### src/rtl/clock_gen_multi.sv
// clock_gen_multi: multi-channel runtime-configurable tick / clock-enable generator.
// Each channel divides the system clock by a programmable terminal count and
// drives a registered tick strobe plus a mode-dependent flag (toggle, pulse,
// one-shot). Configuration writes re-arm a channel and override counting.
module clock_gen_multi #(
    parameter int                   CHANNELS     = 4,
    parameter int                   CH_SEL_WIDTH = 2,
    parameter int                   CNT_WIDTH    = 32,
    parameter logic [CNT_WIDTH-1:0] DEFAULT_MAX  = CNT_WIDTH'(50000000)
) (
    input  logic                    clk,
    input  logic                    reset,
    input  logic                    enable,
    input  logic [CHANNELS-1:0]     ch_enable,
    input  logic                    cfg_we,
    input  logic [CH_SEL_WIDTH-1:0] cfg_ch,
    input  logic [CNT_WIDTH-1:0]    cfg_max,
    input  logic [1:0]              cfg_mode,
    output logic [CHANNELS-1:0]     flag,
    output logic [CHANNELS-1:0]     tick,
    output logic [CHANNELS-1:0]     done
);

    typedef enum logic [1:0] {
        MODE_TOGGLE  = 2'b00,
        MODE_PULSE   = 2'b01,
        MODE_ONESHOT = 2'b10,
        MODE_RSVD    = 2'b11   // behaves as pulse
    } mode_e;

    localparam logic [CNT_WIDTH-1:0] ONE = CNT_WIDTH'(1);

    logic [CNT_WIDTH-1:0] max_q    [CHANNELS];
    logic [CNT_WIDTH-1:0] max_d    [CHANNELS];
    logic [CNT_WIDTH-1:0] cnt_q    [CHANNELS];
    logic [CNT_WIDTH-1:0] cnt_d    [CHANNELS];
    logic [CNT_WIDTH-1:0] last_cnt [CHANNELS];
    mode_e                mode_q   [CHANNELS];
    mode_e                mode_d   [CHANNELS];

    logic [CHANNELS-1:0] flag_q, flag_d;
    logic [CHANNELS-1:0] tick_q, tick_d;
    logic [CHANNELS-1:0] done_q, done_d;
    logic [CHANNELS-1:0] counting;
    logic [CHANNELS-1:0] cfg_hit;

    // A halted one-shot channel stops counting until it is re-armed.
    assign counting = {CHANNELS{enable}} & ch_enable & ~done_q;

    // Terminal counter value (M_eff - 1); a programmed 0 behaves like 1, so both end at 0.
    always_comb begin
        for (int i = 0; i < CHANNELS; i++) begin
            last_cnt[i] = (max_q[i] == '0) ? '0 : max_q[i] - ONE;
        end
    end

    // Decode the configuration write; indices beyond the last channel match nothing.
    always_comb begin
        for (int i = 0; i < CHANNELS; i++) begin
            cfg_hit[i] = cfg_we && (cfg_ch == CH_SEL_WIDTH'(i));
        end
    end

    // Per-channel next state: configuration write first, then counting.
    always_comb begin
        // NOTE: every signal gets a default before any branch, so no path leaves one unassigned and no latch is inferred.
        max_d  = max_q;
        mode_d = mode_q;
        cnt_d  = cnt_q;
        tick_d = '0;
        done_d = done_q;
        flag_d = '0;
        for (int i = 0; i < CHANNELS; i++) begin
            // Toggle mode keeps its level between terminal counts; the others return to 0.
            flag_d[i] = (mode_q[i] == MODE_TOGGLE) ? flag_q[i] : 1'b0;
            if (cfg_hit[i]) begin
                max_d[i]  = cfg_max;
                mode_d[i] = mode_e'(cfg_mode);
                cnt_d[i]  = '0;
                flag_d[i] = 1'b0;
                done_d[i] = 1'b0;
            end else if (counting[i]) begin
                if (cnt_q[i] == last_cnt[i]) begin
                    cnt_d[i]  = '0;
                    tick_d[i] = 1'b1;
                    case (mode_q[i])
                        MODE_TOGGLE:  flag_d[i] = ~flag_q[i];
                        MODE_ONESHOT: begin
                            flag_d[i] = 1'b1;
                            done_d[i] = 1'b1;
                        end
                        default:      flag_d[i] = 1'b1;
                    endcase
                end else begin
                    cnt_d[i] = cnt_q[i] + ONE;
                end
            end
        end
    end

    // State registers with synchronous active-high reset.
    always_ff @(posedge clk) begin
        // NOTE: sequential state uses non-blocking assignments so every register samples the pre-edge values.
        if (reset) begin
            // NOTE: the per-channel config arrays are reset explicitly because reset must restore DEFAULT_MAX.
            for (int i = 0; i < CHANNELS; i++) begin
                max_q[i]  <= DEFAULT_MAX;
                mode_q[i] <= MODE_TOGGLE;
                cnt_q[i]  <= '0;
            end
            flag_q <= '0;
            tick_q <= '0;
            done_q <= '0;
        end else begin
            max_q  <= max_d;
            mode_q <= mode_d;
            cnt_q  <= cnt_d;
            flag_q <= flag_d;
            tick_q <= tick_d;
            done_q <= done_d;
        end
    end

    assign flag = flag_q;
    assign tick = tick_q;
    assign done = done_q;

endmodule

### config.mk
export PLATFORM = ihp-sg13g2
export DESIGN_NAME = clock_gen_multi
export DESIGN_NICKNAME = d
export VERILOG_FILES = /design/src/rtl/clock_gen_multi.sv
export SDC_FILE = /design/constraint.sdc
export NUM_CORES = 1
export LEC_CHECK = 0
export BUFFER_PORTS_ARGS = -buffer_cell sg13g2_buf_2
export CAP_MARGIN = 40
export CORE_MARGIN = 35
export CORE_UTILIZATION = 59
export DETAILED_ROUTE_END_ITERATION = 8
export GPL_TIMING_DRIVEN = 0
export PLACE_DENSITY = 0.79
export SETUP_SLACK_MARGIN = 0.05
export SYNTH_ARGS = -nofsm -noshare
export SYNTH_HDL_FRONTEND = slang
export SYNTH_SLANG_ARGS = --single-unit
export TNS_END_PERCENT = 10
### constraint.sdc
create_clock -name clk -period 3.4 [get_ports clk]
set_input_delay 0.17 -clock clk [delete_from_list [all_inputs] [get_ports clk]]
set_output_delay 0.17 -clock clk [all_outputs]
set_load 0.05 [all_outputs]
# --- After elaboration in Yosys (flattened, before gate mapping) ---
# Cells that the tools add are included.
totals:
  latch_bits: 0
  mem_count: 0
  reg_bits: 276
  ram_bits: 0
  elab_cells: 107
  out_inout_bits: 12
  rom_bits: 0
op_classes:
  shifts: 0
  eq_ne: 11
  div: 0
  n_reduce_logical: 25
  muxes: 28
  order_cmp: 0
  n_addsub: 8
  n_mul: 0
  bitwise: 11
op_table:
  columns: ["op", "count"]
  rows:
  - ["$mux 32", 8]
  - ["$add 32x1->32 const B", 4]
  - ["$eq 32x32->1", 4]
  - ["$logic_not 32->1", 4]
  - ["$sub 32x1->32 const B", 4]
  - ["$mux 1", 20]
  - ["$eq 2x2->1 const B", 6]
  - ["$reduce_and 3->1", 4]
  - ["$reduce_or 3->1", 4]
  - ["$logic_not 2->1", 5]
  - ["$and 4x4->4", 2]
  - ["$not 1->1", 8]
  - ["$reduce_or 2->1", 4]
  - ["$logic_and 1x1->1", 4]
  - ["$not 4->4", 1]
  - ["$eq 2x1->1 const B", 1]

# --- Longest topological paths before layout ---
# Gate-level depths: netlist of run 1.
logic_depth:
  word_depth: 5
  mapped_depth: 16
  depth_no_buf: 9

# --- Least setup slack after synthesis of run 1 ---
# Ideal clock, no wire load.
synth_path:
  kind: "register to register"
  from: "register max_q[32] in the netlist's numbering"
  to: "register tick_q[2], in the netlist tick[2]"
  setup_time_ns: 0.117
  path_buffers: 6
  arrival_ns: 1.918
  path_stages_with_launch: 16
  path_slack_ns: 1.365
  period_less_slack_ns: 2.035
  cell_sequence: "dfrbpq_1 buf_4 or4_1 buf_2 nor4_2 buf_4 nand2_1 buf_4 a221oi_1 nand4_1 or3_1 nor4_1 and4_1 buf_8 buf_8 and2_1"
synth_via:
  elab_chain_len: 4
  elab_cells_between_ends: 5
  cone_classes: "1 x add/sub; 1 x eq/ne; 2 x mux; 1 x reduce/logical"
synth_rtl:
  columns: ["item", "line_no", "source"]
  rows:
  - ["start, declared", "33", "logic [CNT_WIDTH-1:0] max_q [CHANNELS];"]
  - ["start signal, assigned", "115", "max_q <= max_d;"]
  - ["$sub 32x1->32 or $logic_not 32->1 (tied branches)", "53", "last_cnt[i] = (max_q[i] == '0) ? '0 : max_q[i] - ONE;"]
  - ["$mux 32 (*)", "53", null]
  - ["$eq 32x32->1 (*)", "83", "if (cnt_q[i] == last_cnt[i]) begin"]
  - ["$mux 1 (*)", "83", null]
  - ["end signal, assigned", "119", "tick_q <= tick_d;"]
  - ["end, declared", "42", "logic [CHANNELS-1:0] tick_q, tick_d;"]
# Every way passes the cells marked *; elsewhere a longest branch is shown, timed or not.
# A chain may end at the register's enable or synchronous reset.

# --- Worst setup path after layout of run 1 ---
layout_path:
  from: "register max_q[39] in the netlist's numbering"
  to: "register tick_q[2], in the netlist tick[2]"
# The elaborated chain is that of the path after synthesis.

==> results of run 1 <==
[cell usage after synthesis, drive strengths merged (37+ instances only)]
| library cell | instances |
|---|---|
| buf | 408 |
| nand2 | 320 |
| dfrbpq | 276 |
| nor3 | 191 |
| a21oi | 176 |
| nor2 | 175 |
| xnor2 | 143 |
| o21ai | 118 |
| inv | 98 |
| nor4 | 96 |
| nand3 | 92 |
| nand4 | 91 |
| or2 | 85 |
| mux2 | 73 |
| xor2 | 73 |
| and2 | 44 |
| nor2b | 43 |
| or3 | 37 |
[registers in the layout (all words and copies together), names as in the netlist]
register and cells:
flag 4, cnt_q 128, max_q 128, mode_q 8, tick 4, done 4
[how the worst max path moves through the flow]
stage | startpoint | to | slack, ns | depth (start not counted)
final | max_q[39] | tick[2] | 0.36 | 19
after global routing | max_q[32] | tick[2] | 0.16 | 19
after CTS | max_q[39] | tick[2] | 0.40 | 19
after detailed placement | max_q[39] | tick[2] | 0.41 | 19
after global placement | max_q[32] | flag[2] | 1.06 | 13
after floorplan | max_q[32] | tick[2] | 1.37 | 15
[per-layer routing]
| metal | up-vias | global-route usage | wire (um) |
|---|---|---|---|
| Metal1 | 10300 | - | - |
| Metal2 | 9597 | 0.269 | 44200 |
| Metal3 | 1212 | 0.157 | 36300 |
| Metal4 | 50 | 0.0101 | 8800 |
| Metal5 | - | 0.000603 | 383 |
[stage by stage]
step	hold slack (ns)	power (W)
3_3_place_gp	0.299	0.00499
2_1_floorplan	0.276	0.00484
6_report	0.0825	0.00792
4_1_cts	0.0583	0.00792
5_1_grt	0.0586	0.00811
3_5_place_dp	0.312	0.00502
[layout make-up]
class,count,area (sq um),area share
Buffer,408,3970,0.0895
Timing Repair Buffer,159,1250,0.0281
Sequential cell,276,13500,0.305
Inverter,98,533,0.0120
Multi-Input combinational cell,2003,21100,0.475
Clock buffer,49,2030,0.0457
Clock inverter,1,10.9,0.000245
Tie cell,276,2000,0.0451
[cells by family after synthesis]
group           count (synthesis)
buf+inv                       506
other cells                     1
simple gates                 1336
compound gates                378
mux                            73
flops                         276
xor+xnor                      216
[critical path, stage by stage, from the launching register on]
cell,delay (ns)
sg13g2_dfrbpq_1,0.17
sg13g2_buf_4,0.07
sg13g2_buf_1,0.15
sg13g2_or4_1,0.22
sg13g2_buf_1,0.12
sg13g2_nor4_2,0.15
sg13g2_buf_4,0.13
sg13g2_buf_1,0.19
sg13g2_nand2_1,0.10
sg13g2_buf_4,0.11
sg13g2_buf_1,0.15
sg13g2_a221oi_1,0.17
sg13g2_nand4_1,0.15
sg13g2_or3_1,0.17
sg13g2_nor4_1,0.22
sg13g2_and4_1,0.23
sg13g2_buf_8,0.10
sg13g2_buf_8,0.07
sg13g2_buf_1,0.15
sg13g2_and2_1,0.12
[where the power goes]
part           internal (W)  total (W)  switching (W)
clock               0.00190    0.00292        0.00102
combinational      0.000221   0.000597       0.000376
sequential          0.00440    0.00441      0.0000149
total               0.00652    0.00792        0.00141
==> parameters.txt, run 1 <==
Parameter                              Value

Worst setup path
  Critical path required time ... around 3.6 ns
  Maximum fanout along the worst path ... 8
  Startpoint of the worst register-to-register path ... max_q[39]
  Worst setup SP type ... flip-flop
  Arrival @ worst endpoint ... ~3.2 ns
  Kind of end point of the critical path ... flip-flop
  Worst reg-to-reg path cell count ... 19
  Path type of the worst setup path ... flip-flop to flip-flop
  Worst r2r dst ... tick[2]
  Slack of the worst reg-to-reg path ... approximately 0.36 ns

Min path
  Cell count of the worst hold path ... 3
  Hold_sp ... cfg_max[4]
  Worst Hold End ... max_q[68]
  Hold Crit Class ... input pin to flip-flop

Clock tree
  Worst-path clk slew ... 0.03 ns
  CTS tree ... done
  Number of buffers created by CTS ... 44
  Count of hold-fix buffers inserted at cts ... 0
  Number of buffers between clock root and the deepest sink ... 3
  # H-tree levels ... 3
  Buffer cell driving the clock tree root ... sg13g2_buf_8
  Clock net sink count ... between 200 and 300
  Resized Gates After CTS ... 0
  Post-CTS Setup Inserts ... 0
  Later-pin clock latency in the skew report ... 0.32 ns

Timing
  Setup ws final ... roughly 0.36 ns
  Clk_skew ... 0.00919 ns
  Setup tns final ... 0 ns
  Unrepaired setup endpoints after global routing ... false
  F_max ... 0.329 GHz
  Part of the cycle the worst path needs ... 0.895
  Final period demand of the worst path ... between 3 and 4 ns
  Final count of negative-setup-slack endpoints ... 0
  Transition time at the pin with the least slew margin ... 0.457 ns
  Worst max-slew margin expressed relative to the limit ... 0.818
  Number of max-fanout violations in the final report ... 0
  Final Hold Vio Count ... 0
  Number of pins with negative max-slew slack in the final report ... 0

GRT
  Overall fraction of global-route tracks in use ... 0.106
  Overflow left after global routing ... 0
  Initial antenna violation count ... 0
  Number of global-route vias before repair ... roughly 20,000
  First-pass GRT wire length ... 137,000 um
  Pin count of the biggest net entering global routing ... 9

Placement
  IO buf count ... 51
  Post-Place Worst Slack ... roughly 0.4 ns
  Half-perimeter wire length after detailed placement ... slightly above 70,000 um
  Area after DPL ... ~0.042 sq mm
  DP Cell Count ... 3,220
  Weighted congestion reported at the end of routability-driven placement ... ~0.5

Cells and area
  Non-filler cells in the finished layout ... about 3,300
  Leading cell type in the layout, fill and taps excluded ... sg13g2_buf_1
  Fin area ... around 0.044 sq mm
  Fraction of layout cells with a size suffix above 1 ... 0.105
  Fin nets ... around 3,300
  Number of diodes added for antenna fixing ... 0
  Filler cell count ... roughly 3,300
  Fraction of the core area covered by cells at the end of the flow ... 0.681
  Leading cell types in the layout, fill and taps excluded ... sg13g2_buf_1 (363), sg13g2_nand2_1 (318), sg13g2_dfrbpq_1 (276), sg13g2_tiehi (276), sg13g2_a21oi_1 (176)
  Layout Area Growth over Synthesis ... 13.5%

Power and ir drop
  Total leakage power ... 1530 nW
  Power per unit of standard cell area ... between 150 and 200 mW/mm^2
  Worst VDD drop ... between 10 and 15 mV

Floorplanning
  Die Span Y ... between 300 and 400 um
  Die footprint ... 0.107 sq mm
  Number of top-level pins ... 56
  Number of tap instances ... 0
  Std-Cell Core Area ... 0.0652 sq mm
  Die Width ... about 330 um
  Initial core utilization ... 0.600
  Number of rows in the core area ... 67

Flow run
  Number of maximum-capacitance violations ... 0

Detailed routing
  Routed wire per std cell ... around 27 um
  Overall routed net length ... roughly 90,000 um
  Antenna-violating nets left ... 0
  Via/cell ratio ... 6.47
  Remaining design rule violation count ... 0
  Starting DRC count in detailed routing ... between 1,500 and 2,000
  Drt pass-1 iters ... 5
  Routed vias ... between 20,000 and 25,000

Outcome
  Outcome ... completed

Synth
  Cell Area, Synth ... roughly 0.039 sq mm
  Area fraction of the dominant cell type after synthesis ... 0.346
  Area fraction in and, or, nand and nor cells after synthesis ... 0.329
  Number of warnings printed during yosys synthesis ... 1
  Synthesized-area fraction occupied by ao, oa, aoi and oai cells ... 0.0957
  Fraction of synthesized cell area in xor and xnor cells ... 0.0802
  Count of different cell masters after synthesis ... 36
  Synthesis-stage register bit count ... roughly 280
  Most common flop cell mapped by yosys ... sg13g2_dfrbpq_1
  Per-instance average area after synthesis ... about 14 sq um
  Multiplexer fraction of the synthesized cell area ... 0.0339
  Largest family of logic cells by synthesized area ... simple AND/OR/NAND/NOR gates
  Cell type with the largest total area after synthesis ... sg13g2_dfrbpq_1
  Portion of the post-synthesis area used by sequential elements ... 0.346
  Leading cell types by total area after synthesis ... sg13g2_dfrbpq_1 (35%), sg13g2_nand2_1 (5.9%), sg13g2_xnor2_1 (5.3%)
  Post-Syn Instances ... 2,786
No activity file was read; power rests on OpenSTA's default activity.
==> run 2, diff against run 1 <==
--- a/config.mk
+++ b/config.mk
@@ -5,13 +5,14 @@
 export SDC_FILE = /design/constraint.sdc
 export NUM_CORES = 1
 export LEC_CHECK = 0
-export BUFFER_PORTS_ARGS = -buffer_cell sg13g2_buf_2
 export CAP_MARGIN = 40
 export CORE_MARGIN = 35
 export CORE_UTILIZATION = 59
+export CTS_CLUSTER_SIZE = 5
 export DETAILED_ROUTE_END_ITERATION = 8
+export DONT_BUFFER_PORTS = 1
 export GPL_TIMING_DRIVEN = 0
-export PLACE_DENSITY = 0.79
+export PLACE_DENSITY = 0.78
 export SETUP_SLACK_MARGIN = 0.05
 export SYNTH_ARGS = -nofsm -noshare
 export SYNTH_HDL_FRONTEND = slang
==> parameters.txt, run 2 (synthesized netlist as in run 1, its figures left out) <==
Parameter                              Value

Worst setup path
  Cell repeated most along the worst path ... sg13g2_buf_1
  Worst setup SP type ... flip-flop
  Startpoint of the most critical setup path ... max_q[64]
  Slowest cell on the critical path ... sg13g2_nor4_2
  Kind of end point of the critical path ... flip-flop
  Startpoint of the worst register-to-register path ... max_q[64]
  Arrival @ worst endpoint ... 3.31 ns (+0.07 ns)
  Path type of the worst setup path ... flip-flop to flip-flop
  Critical path's largest stage delay ... 0.32 ns (+0.09 ns)
  Maximum fanout along the worst path ... 8 (unchanged)
  CP cell instances ... buf_4 -> buf_1 -> nor3_2 -> buf_4 -> buf_1 -> nand3_1 -> buf_2 -> buf_4 -> buf_1 -> nor4_2 -> xnor2_1 -> and2_1 -> nor4_1 -> nand4_1 -> nor4_2 -> buf_8 -> buf_8 -> buf_1 -> nor3_1
  Critical path required time ... 3.62 ns (+0.02 ns)

Clock tree
  Clock net sink count ... 276 (unchanged)
  Resized Gates After CTS ... 0 (unchanged)
  Number of buffers created by CTS ... 65 (+48%)
  Post-CTS Setup Inserts ... 0 (unchanged)
  CTS tree ... done
  Worst-path clk slew ... 0.02 ns (about the same)
  Count of hold-fix buffers inserted at cts ... 29 (+29)
  Number of buffers between clock root and the deepest sink ... 3 (unchanged)
  Buffer cell driving the clock tree root ... sg13g2_buf_8
  Later-pin clock latency in the skew report ... 0.35 ns (+0.03 ns)
  # H-tree levels ... 3 (unchanged)

Placement
  Area after DPL ... 0.0419 sq mm (-1.1%)
  Weighted congestion reported at the end of routability-driven placement ... 0.506 (about the same)
  DP Cell Count ... 3,169 (-1.6%)
  IO buf count ... 0 (-100%)
  Half-perimeter wire length after detailed placement ... 72,000 um (+0.42%)

GRT
  Number of global-route vias before repair ... 20,100 (+1.0%)
  Initial antenna violation count ... 2 (+2)
  First-pass GRT wire length ... 139,000 um (+1.3%)
  Overflow left after global routing ... 0 (unchanged)
  Overall fraction of global-route tracks in use ... 0.108 (+0.00162)
  Pin count of the biggest net entering global routing ... 9 (unchanged)

Timing
  Setup tns final ... 0 ns (unchanged)
  F_max ... 0.323 GHz (-1.7%)
  Part of the cycle the worst path needs ... 0.910 (+0.0151)
  Final period demand of the worst path ... 3.09 ns (+0.0512 ns)
  Transition time at the pin with the least slew margin ... 0.401 ns (-0.0564 ns)
  Number of pins with negative max-slew slack in the final report ... 0 (unchanged)
  Number of max-fanout violations in the final report ... 0 (unchanged)
  Clk_skew ... 0.00832 ns (-0.000875 ns)
  Worst max-slew margin expressed relative to the limit ... 0.840 (+0.0225)
  Unrepaired setup endpoints after global routing ... false
  Final Hold Vio Count ... 0 (unchanged)
  Final count of negative-setup-slack endpoints ... 0 (unchanged)

Cells and area
  Fraction of layout cells with a size suffix above 1 ... 0.0939 (-0.0107)
  Filler cell count ... 3,219 (-1.4%)
  Top flop regs ... cnt_q: 128 flops, max_q: 128 flops, mode_q: 8 flops
  Leading cell type in the layout, fill and taps excluded ... sg13g2_buf_1
  Fin nets ... 3,314 (+0.12%)
  Fraction of the core area covered by cells at the end of the flow ... 0.695 (+0.0138)
  Non-filler cells in the finished layout ... 3,282 (+0.37%)
  Leading cell types in the layout, fill and taps excluded ... sg13g2_buf_1 (363), sg13g2_nand2_1 (318), sg13g2_dfrbpq_1 (276), sg13g2_tiehi (276), sg13g2_a21oi_1 (176)
  Fin area ... 0.0453 sq mm (+2.0%)
  Layout Area Growth over Synthesis ... 15.8%

Outcome
  Outcome ... completed

Detailed routing
  Via/cell ratio ... 6.47 (about the same)
  Routed wire per std cell ... 27.8 um (+1.3%)
  Antenna-violating nets left ... 0 (unchanged)
  Routed vias ... 21,200 (+0.36%)
  Drt pass-1 iters ... 5 (unchanged)
  Starting DRC count in detailed routing ... 1,828 (+7.0%)
  Overall routed net length ... 91,200 um (+1.7%)
  Remaining design rule violation count ... 0 (unchanged)

Power and ir drop
  Worst VDD drop ... 6.08 mV (-56%)
  Power per unit of standard cell area ... 193 mW/mm^2 (+8.2%)
  Total leakage power ... 1490 nW (-2.2%)

Floorplanning
  Die Width ... 327 um (unchanged)
  Initial core utilization ... 0.600 (unchanged)
  Die footprint ... 0.107 sq mm (unchanged)
  Die Span Y ... 327 um (unchanged)
  Std-Cell Core Area ... 0.0652 sq mm (unchanged)
  Number of top-level pins ... 56 (unchanged)
  Number of tap instances ... 0 (unchanged)
  Number of rows in the core area ... 67 (unchanged)

Min path
  Hold_sp ... cfg_max[14]
  Hold Crit Class ... input pin to flip-flop

Flow run
  Number of maximum-capacitance violations ... 0 (unchanged)
==> run 2: worst paths after layout <==
check             slack, ns  cells past startpoint    endpoint
setup / recovery       0.31                     19   cnt_q[86]
hold / removal         0.02                      2  max_q[110]
setup reg to reg       0.31                     19   cnt_q[86]
hold reg to reg        0.32                      2   mode_q[2]
==> run 2: layout make-up <==
cell class	count	area (sq um)	area share
multi-input cells	2003	21100	0.465
flip-flops and latches	276	13500	0.299
plain buffers	408	3970	0.0877
clock buffers	66	2780	0.0613
tie cells	276	2000	0.0442
repair buffers	142	1340	0.0296
inverters	98	533	0.0118
diodes	12	65.3	0.00144
clock inverters	1	5.44	0.000120
==> run 2: stage by stage <==
| step | total power [W] | worst slack [ns] | hold WS, ns |
|---|---|---|---|
| 6_report | 0.00875 | 0.306 | 0.0237 |
| 2_1_floorplan | 0.00484 | 1.37 | 0.276 |
| 5_1_grt | 0.00895 | 0.0708 | 0.00285 |
| 3_5_place_dp | 0.00497 | 0.359 | 0.285 |
| 4_1_cts | 0.00875 | 0.331 | 0.00126 |
| 3_3_place_gp | 0.00494 | 1.04 | 0.283 |
==> run 2: routing by layer <==
metal	wire length, um	up-vias	global-route usage
Metal1	-	10300	-
Metal2	45300	9637	0.273
Metal3	36700	1214	0.160
Metal4	8630	62	0.0108
Metal5	547	-	0
==> run 2: report_power, final <==
part	internal (W)	switching, W
registers	0.00440	0.0000145
clock network	0.00258	0.00116
logic	0.000230	0.000362
total	0.00721	0.00153
==> run 2: worst max-delay path, delay by kind of cell, from the launching register on <==
family,cells,cell delay (ns)
buffers and inverters,10,1.32
XOR/XNOR,1,0.14
flip-flops,1,0.17
AND/OR/NAND/NOR,8,1.35
==> run 3, diff against run 2 <==
--- a/config.mk
+++ b/config.mk
@@ -6,13 +6,13 @@
 export NUM_CORES = 1
 export LEC_CHECK = 0
 export CAP_MARGIN = 40
-export CORE_MARGIN = 35
-export CORE_UTILIZATION = 59
+export CORE_MARGIN = 25
+export CORE_UTILIZATION = 50
 export CTS_CLUSTER_SIZE = 5
 export DETAILED_ROUTE_END_ITERATION = 8
 export DONT_BUFFER_PORTS = 1
 export GPL_TIMING_DRIVEN = 0
-export PLACE_DENSITY = 0.78
+export PLACE_DENSITY = 0.68
 export SETUP_SLACK_MARGIN = 0.05
 export SYNTH_ARGS = -nofsm -noshare
 export SYNTH_HDL_FRONTEND = slang
==> parameters.txt, run 3 (synthesized netlist as in run 1, its figures left out) <==
Parameter                              Value

Clock tree
  Number of buffers created by CTS ... 65 (unchanged)
  Buffer cell driving the clock tree root ... sg13g2_buf_16
  # H-tree levels ... 3 (unchanged)
  Number of buffers between clock root and the deepest sink ... 3 (unchanged)
  Resized Gates After CTS ... 0 (unchanged)
  Worst-path clk slew ... 0.02 ns (about the same)
  Clock net sink count ... 276 (unchanged)
  Post-CTS Setup Inserts ... 0 (unchanged)
  CTS tree ... done
  Later-pin clock latency in the skew report ... 0.29 ns (-0.06 ns)

Floorplanning
  Std-Cell Core Area ... 0.0770 sq mm (+18%)
  Die Width ... 330 um (+0.68%)
  Number of tap instances ... 0 (unchanged)
  Initial core utilization ... 0.508 (-0.0920)
  Number of rows in the core area ... 73 (+9.0%)
  Number of top-level pins ... 56 (unchanged)
  Die footprint ... 0.109 sq mm (+1.4%)
  Die Span Y ... 330 um (+0.68%)

Timing
  Setup tns final ... 0 ns (unchanged)
  F_max ... 0.326 GHz (+0.79%)
  Transition time at the pin with the least slew margin ... 0.382 ns (-0.0191 ns)
  Final count of negative-setup-slack endpoints ... 0 (unchanged)
  Number of max-fanout violations in the final report ... 0 (unchanged)
  Part of the cycle the worst path needs ... 0.903 (-0.00709)
  Number of pins with negative max-slew slack in the final report ... 0 (unchanged)
  Final period demand of the worst path ... 3.07 ns (-0.0241 ns)
  Worst hold slack across all endpoints ... 0.0706 ns (+0.0469 ns)
  Unrepaired setup endpoints after global routing ... false
  Worst max-slew margin expressed relative to the limit ... 0.848 (+0.00760)
  Final Hold Vio Count ... 0 (unchanged)
  Clk_skew ... 0.0113 ns (+0.00296 ns)

Worst setup path
  Path type of the worst setup path ... flip-flop to flip-flop
  Worst setup SP type ... flip-flop
  Crit path max-delay family ... buffers and inverters
  CP bufs+invs ... 10 (unchanged)
  Kind of end point of the critical path ... flip-flop
  Slowest cell on the critical path ... sg13g2_mux2_1
  Startpoint of the worst register-to-register path ... max_q[67]
  Arrival @ worst endpoint ... 3.23 ns (-0.08 ns)
  Maximum fanout along the worst path ... 8 (unchanged)
  Critical path required time ... 3.56 ns (-0.06 ns)
  Slack of the worst reg-to-reg path ... 0.33 ns (+0.02 ns)
  CP cell instances ... buf_4 -> buf_1 -> nor4_2 -> buf_4 -> and3_1 -> buf_4 -> buf_1 -> nand4_1 -> buf_4 -> buf_1 -> mux2_1 -> nor4_2 -> and4_1 -> nand4_1 -> nor4_2 -> buf_8 -> buf_8 -> buf_1 -> nor3_1
  Worst reg-to-reg path cell count ... 19 (unchanged)
  Worst r2r dst ... cnt_q[74]
  Critical path's largest stage delay ... 0.21 ns (-0.11 ns)

Placement
  Area after DPL ... 0.0419 sq mm (unchanged)
  Weighted congestion reported at the end of routability-driven placement ... 0.549 (+8.5%)
  IO buf count ... 0 (unchanged)
  Half-perimeter wire length after detailed placement ... 73,100 um (+1.6%)

GRT
  Pin count of the biggest net entering global routing ... 9 (unchanged)
  First-pass GRT wire length ... 139,000 um (+0.38%)
  Initial antenna violation count ... 0 (-2)
  Overflow left after global routing ... 0 (unchanged)
  Overall fraction of global-route tracks in use ... 0.110 (+0.00183)
  Number of global-route vias before repair ... 19,900 (-0.87%)

Cells and area
  Leading cell type in the layout, fill and taps excluded ... sg13g2_buf_1
  Filler cell count ... 4,216 (+31%)
  Leading cell types in the layout, fill and taps excluded ... sg13g2_buf_1 (363), sg13g2_nand2_1 (318), sg13g2_dfrbpq_1 (276), sg13g2_tiehi (276), sg13g2_a21oi_1 (176)
  Fin area ... 0.0452 sq mm (about the same)
  Fin nets ... 3,303 (-0.33%)
  Top flop regs ... cnt_q: 128 flops, max_q: 128 flops, mode_q: 8 flops
  Fraction of layout cells with a size suffix above 1 ... 0.0942 (+0.000317)
  Layout Area Growth over Synthesis ... 15.7% (about the same)

Min path
  Hold_sp ... cfg_max[22]
  Hold Crit Class ... input pin to flip-flop
  Cell count of the worst hold path ... 3 (+1)
  Worst Hold End ... max_q[54]

Power and ir drop
  Total leakage power ... 2220 nW (+48%)
  Power per unit of standard cell area ... 199 mW/mm^2 (+2.8%)
  Worst VDD drop ... 6.67 mV (+9.7%)

Detailed routing
  Remaining design rule violation count ... 0 (unchanged)
  Antenna-violating nets left ... 0 (unchanged)
  Via/cell ratio ... 6.35 (-1.9%)
  Routed vias ... 20,700 (-2.6%)
  Metal4 routed WL ... 7090 um (-18%)
  Metal3 layer wire length in the routed design ... 38,900 um (+5.9%)
  Drt pass-1 iters ... 5 (unchanged)
  Overall routed net length ... 92,000 um (+0.89%)
  Routed wire per std cell ... 28.2 um (+1.6%)
  Wire length on Metal2 ... 45,800 um (+1.2%)
  Starting DRC count in detailed routing ... 1,460 (-20%)

Flow run
  Number of maximum-capacitance violations ... 0 (unchanged)

Outcome
  Outcome ... completed
run 3: cell types whose count changed in the layout (fill, tap and decap cells not counted), sizes merged:
cell         before  now
antennanp        12    1
dlygate4sd3      34   23
run 3: metrics by stage:
step | util | setup slack [ns] | instances | total power (W)
2_1_floorplan | - | 1.37 | 3061 | 0.00484
3_3_place_gp | 0.534 | 1.07 | 3061 | 0.00494
3_5_place_dp | 0.544 | 0.397 | 3169 | 0.00498
4_1_cts | 0.588 | 0.351 | 3259 | 0.00900
5_1_grt | 0.588 | 0.142 | 3259 | 0.00921
6_report | 0.588 | 0.330 | 3260 | 0.00899
run 3: worst max path at each step:
stage,start,end,depth (start not counted)
2_1_floorplan,max_q[32],tick[2],15
3_3_place_gp,max_q[67],tick[1],15
3_5_place_dp,max_q[67],cnt_q[74],19
4_1_cts,max_q[67],cnt_q[74],19
5_1_grt,max_q[67],cnt_q[74],19
6_report,max_q[67],cnt_q[74],19
run 3: area by class of cell:
type,instances,area [sq um],share of cell area
multi-input cells,2003,21100,0.466
flip-flops and latches,276,13500,0.299
plain buffers,408,3970,0.0878
clock buffers,66,2970,0.0657
tie cells,276,2000,0.0443
repair buffers,131,1160,0.0256
inverters,98,533,0.0118
clock inverters,1,5.44,0.000120
diodes,1,5.44,0.000120
run 3: layer usage:
metal / vias up / track usage / part of all wire
Metal5: - / 0.0000633 / 0.0024
Metal4: 30 / 0.0103 / 0.077
Metal3: 973 / 0.166 / 0.42
Metal2: 9378 / 0.273 / 0.50
Metal1: 10300 / - / -
run 3: repair_timing:
| action | in CTS | in global routing |
|---|---|---|
| hold buffers | 23 | 0 |
| endpoints found under the setup margin | 0 | 0 |
| endpoints found under the hold margin | 87 | 0 |
run 3: report_power, final:
| group | switching [W] | internal, W |
|---|---|---|
| registers | 0.0000141 | 0.00440 |
| clock network | 0.00120 | 0.00279 |
| logic | 0.000358 | 0.000224 |
run 3: worst reg2reg max path: stages, from the launching register on:
cell and delay, ns:
sg13g2_dfrbpq_1 0.17, sg13g2_buf_4 0.07, sg13g2_buf_1 0.15, sg13g2_nor4_2 0.18, sg13g2_buf_4 0.15, sg13g2_and3_1 0.14
sg13g2_buf_4 0.10, sg13g2_buf_1 0.17, sg13g2_nand4_1 0.15, sg13g2_buf_4 0.12, sg13g2_buf_1 0.18, sg13g2_mux2_1 0.21
sg13g2_nor4_2 0.14, sg13g2_and4_1 0.17, sg13g2_nand4_1 0.15, sg13g2_nor4_2 0.21, sg13g2_buf_8 0.14, sg13g2_buf_8 0.08
sg13g2_buf_1 0.17, sg13g2_nor3_1 0.09
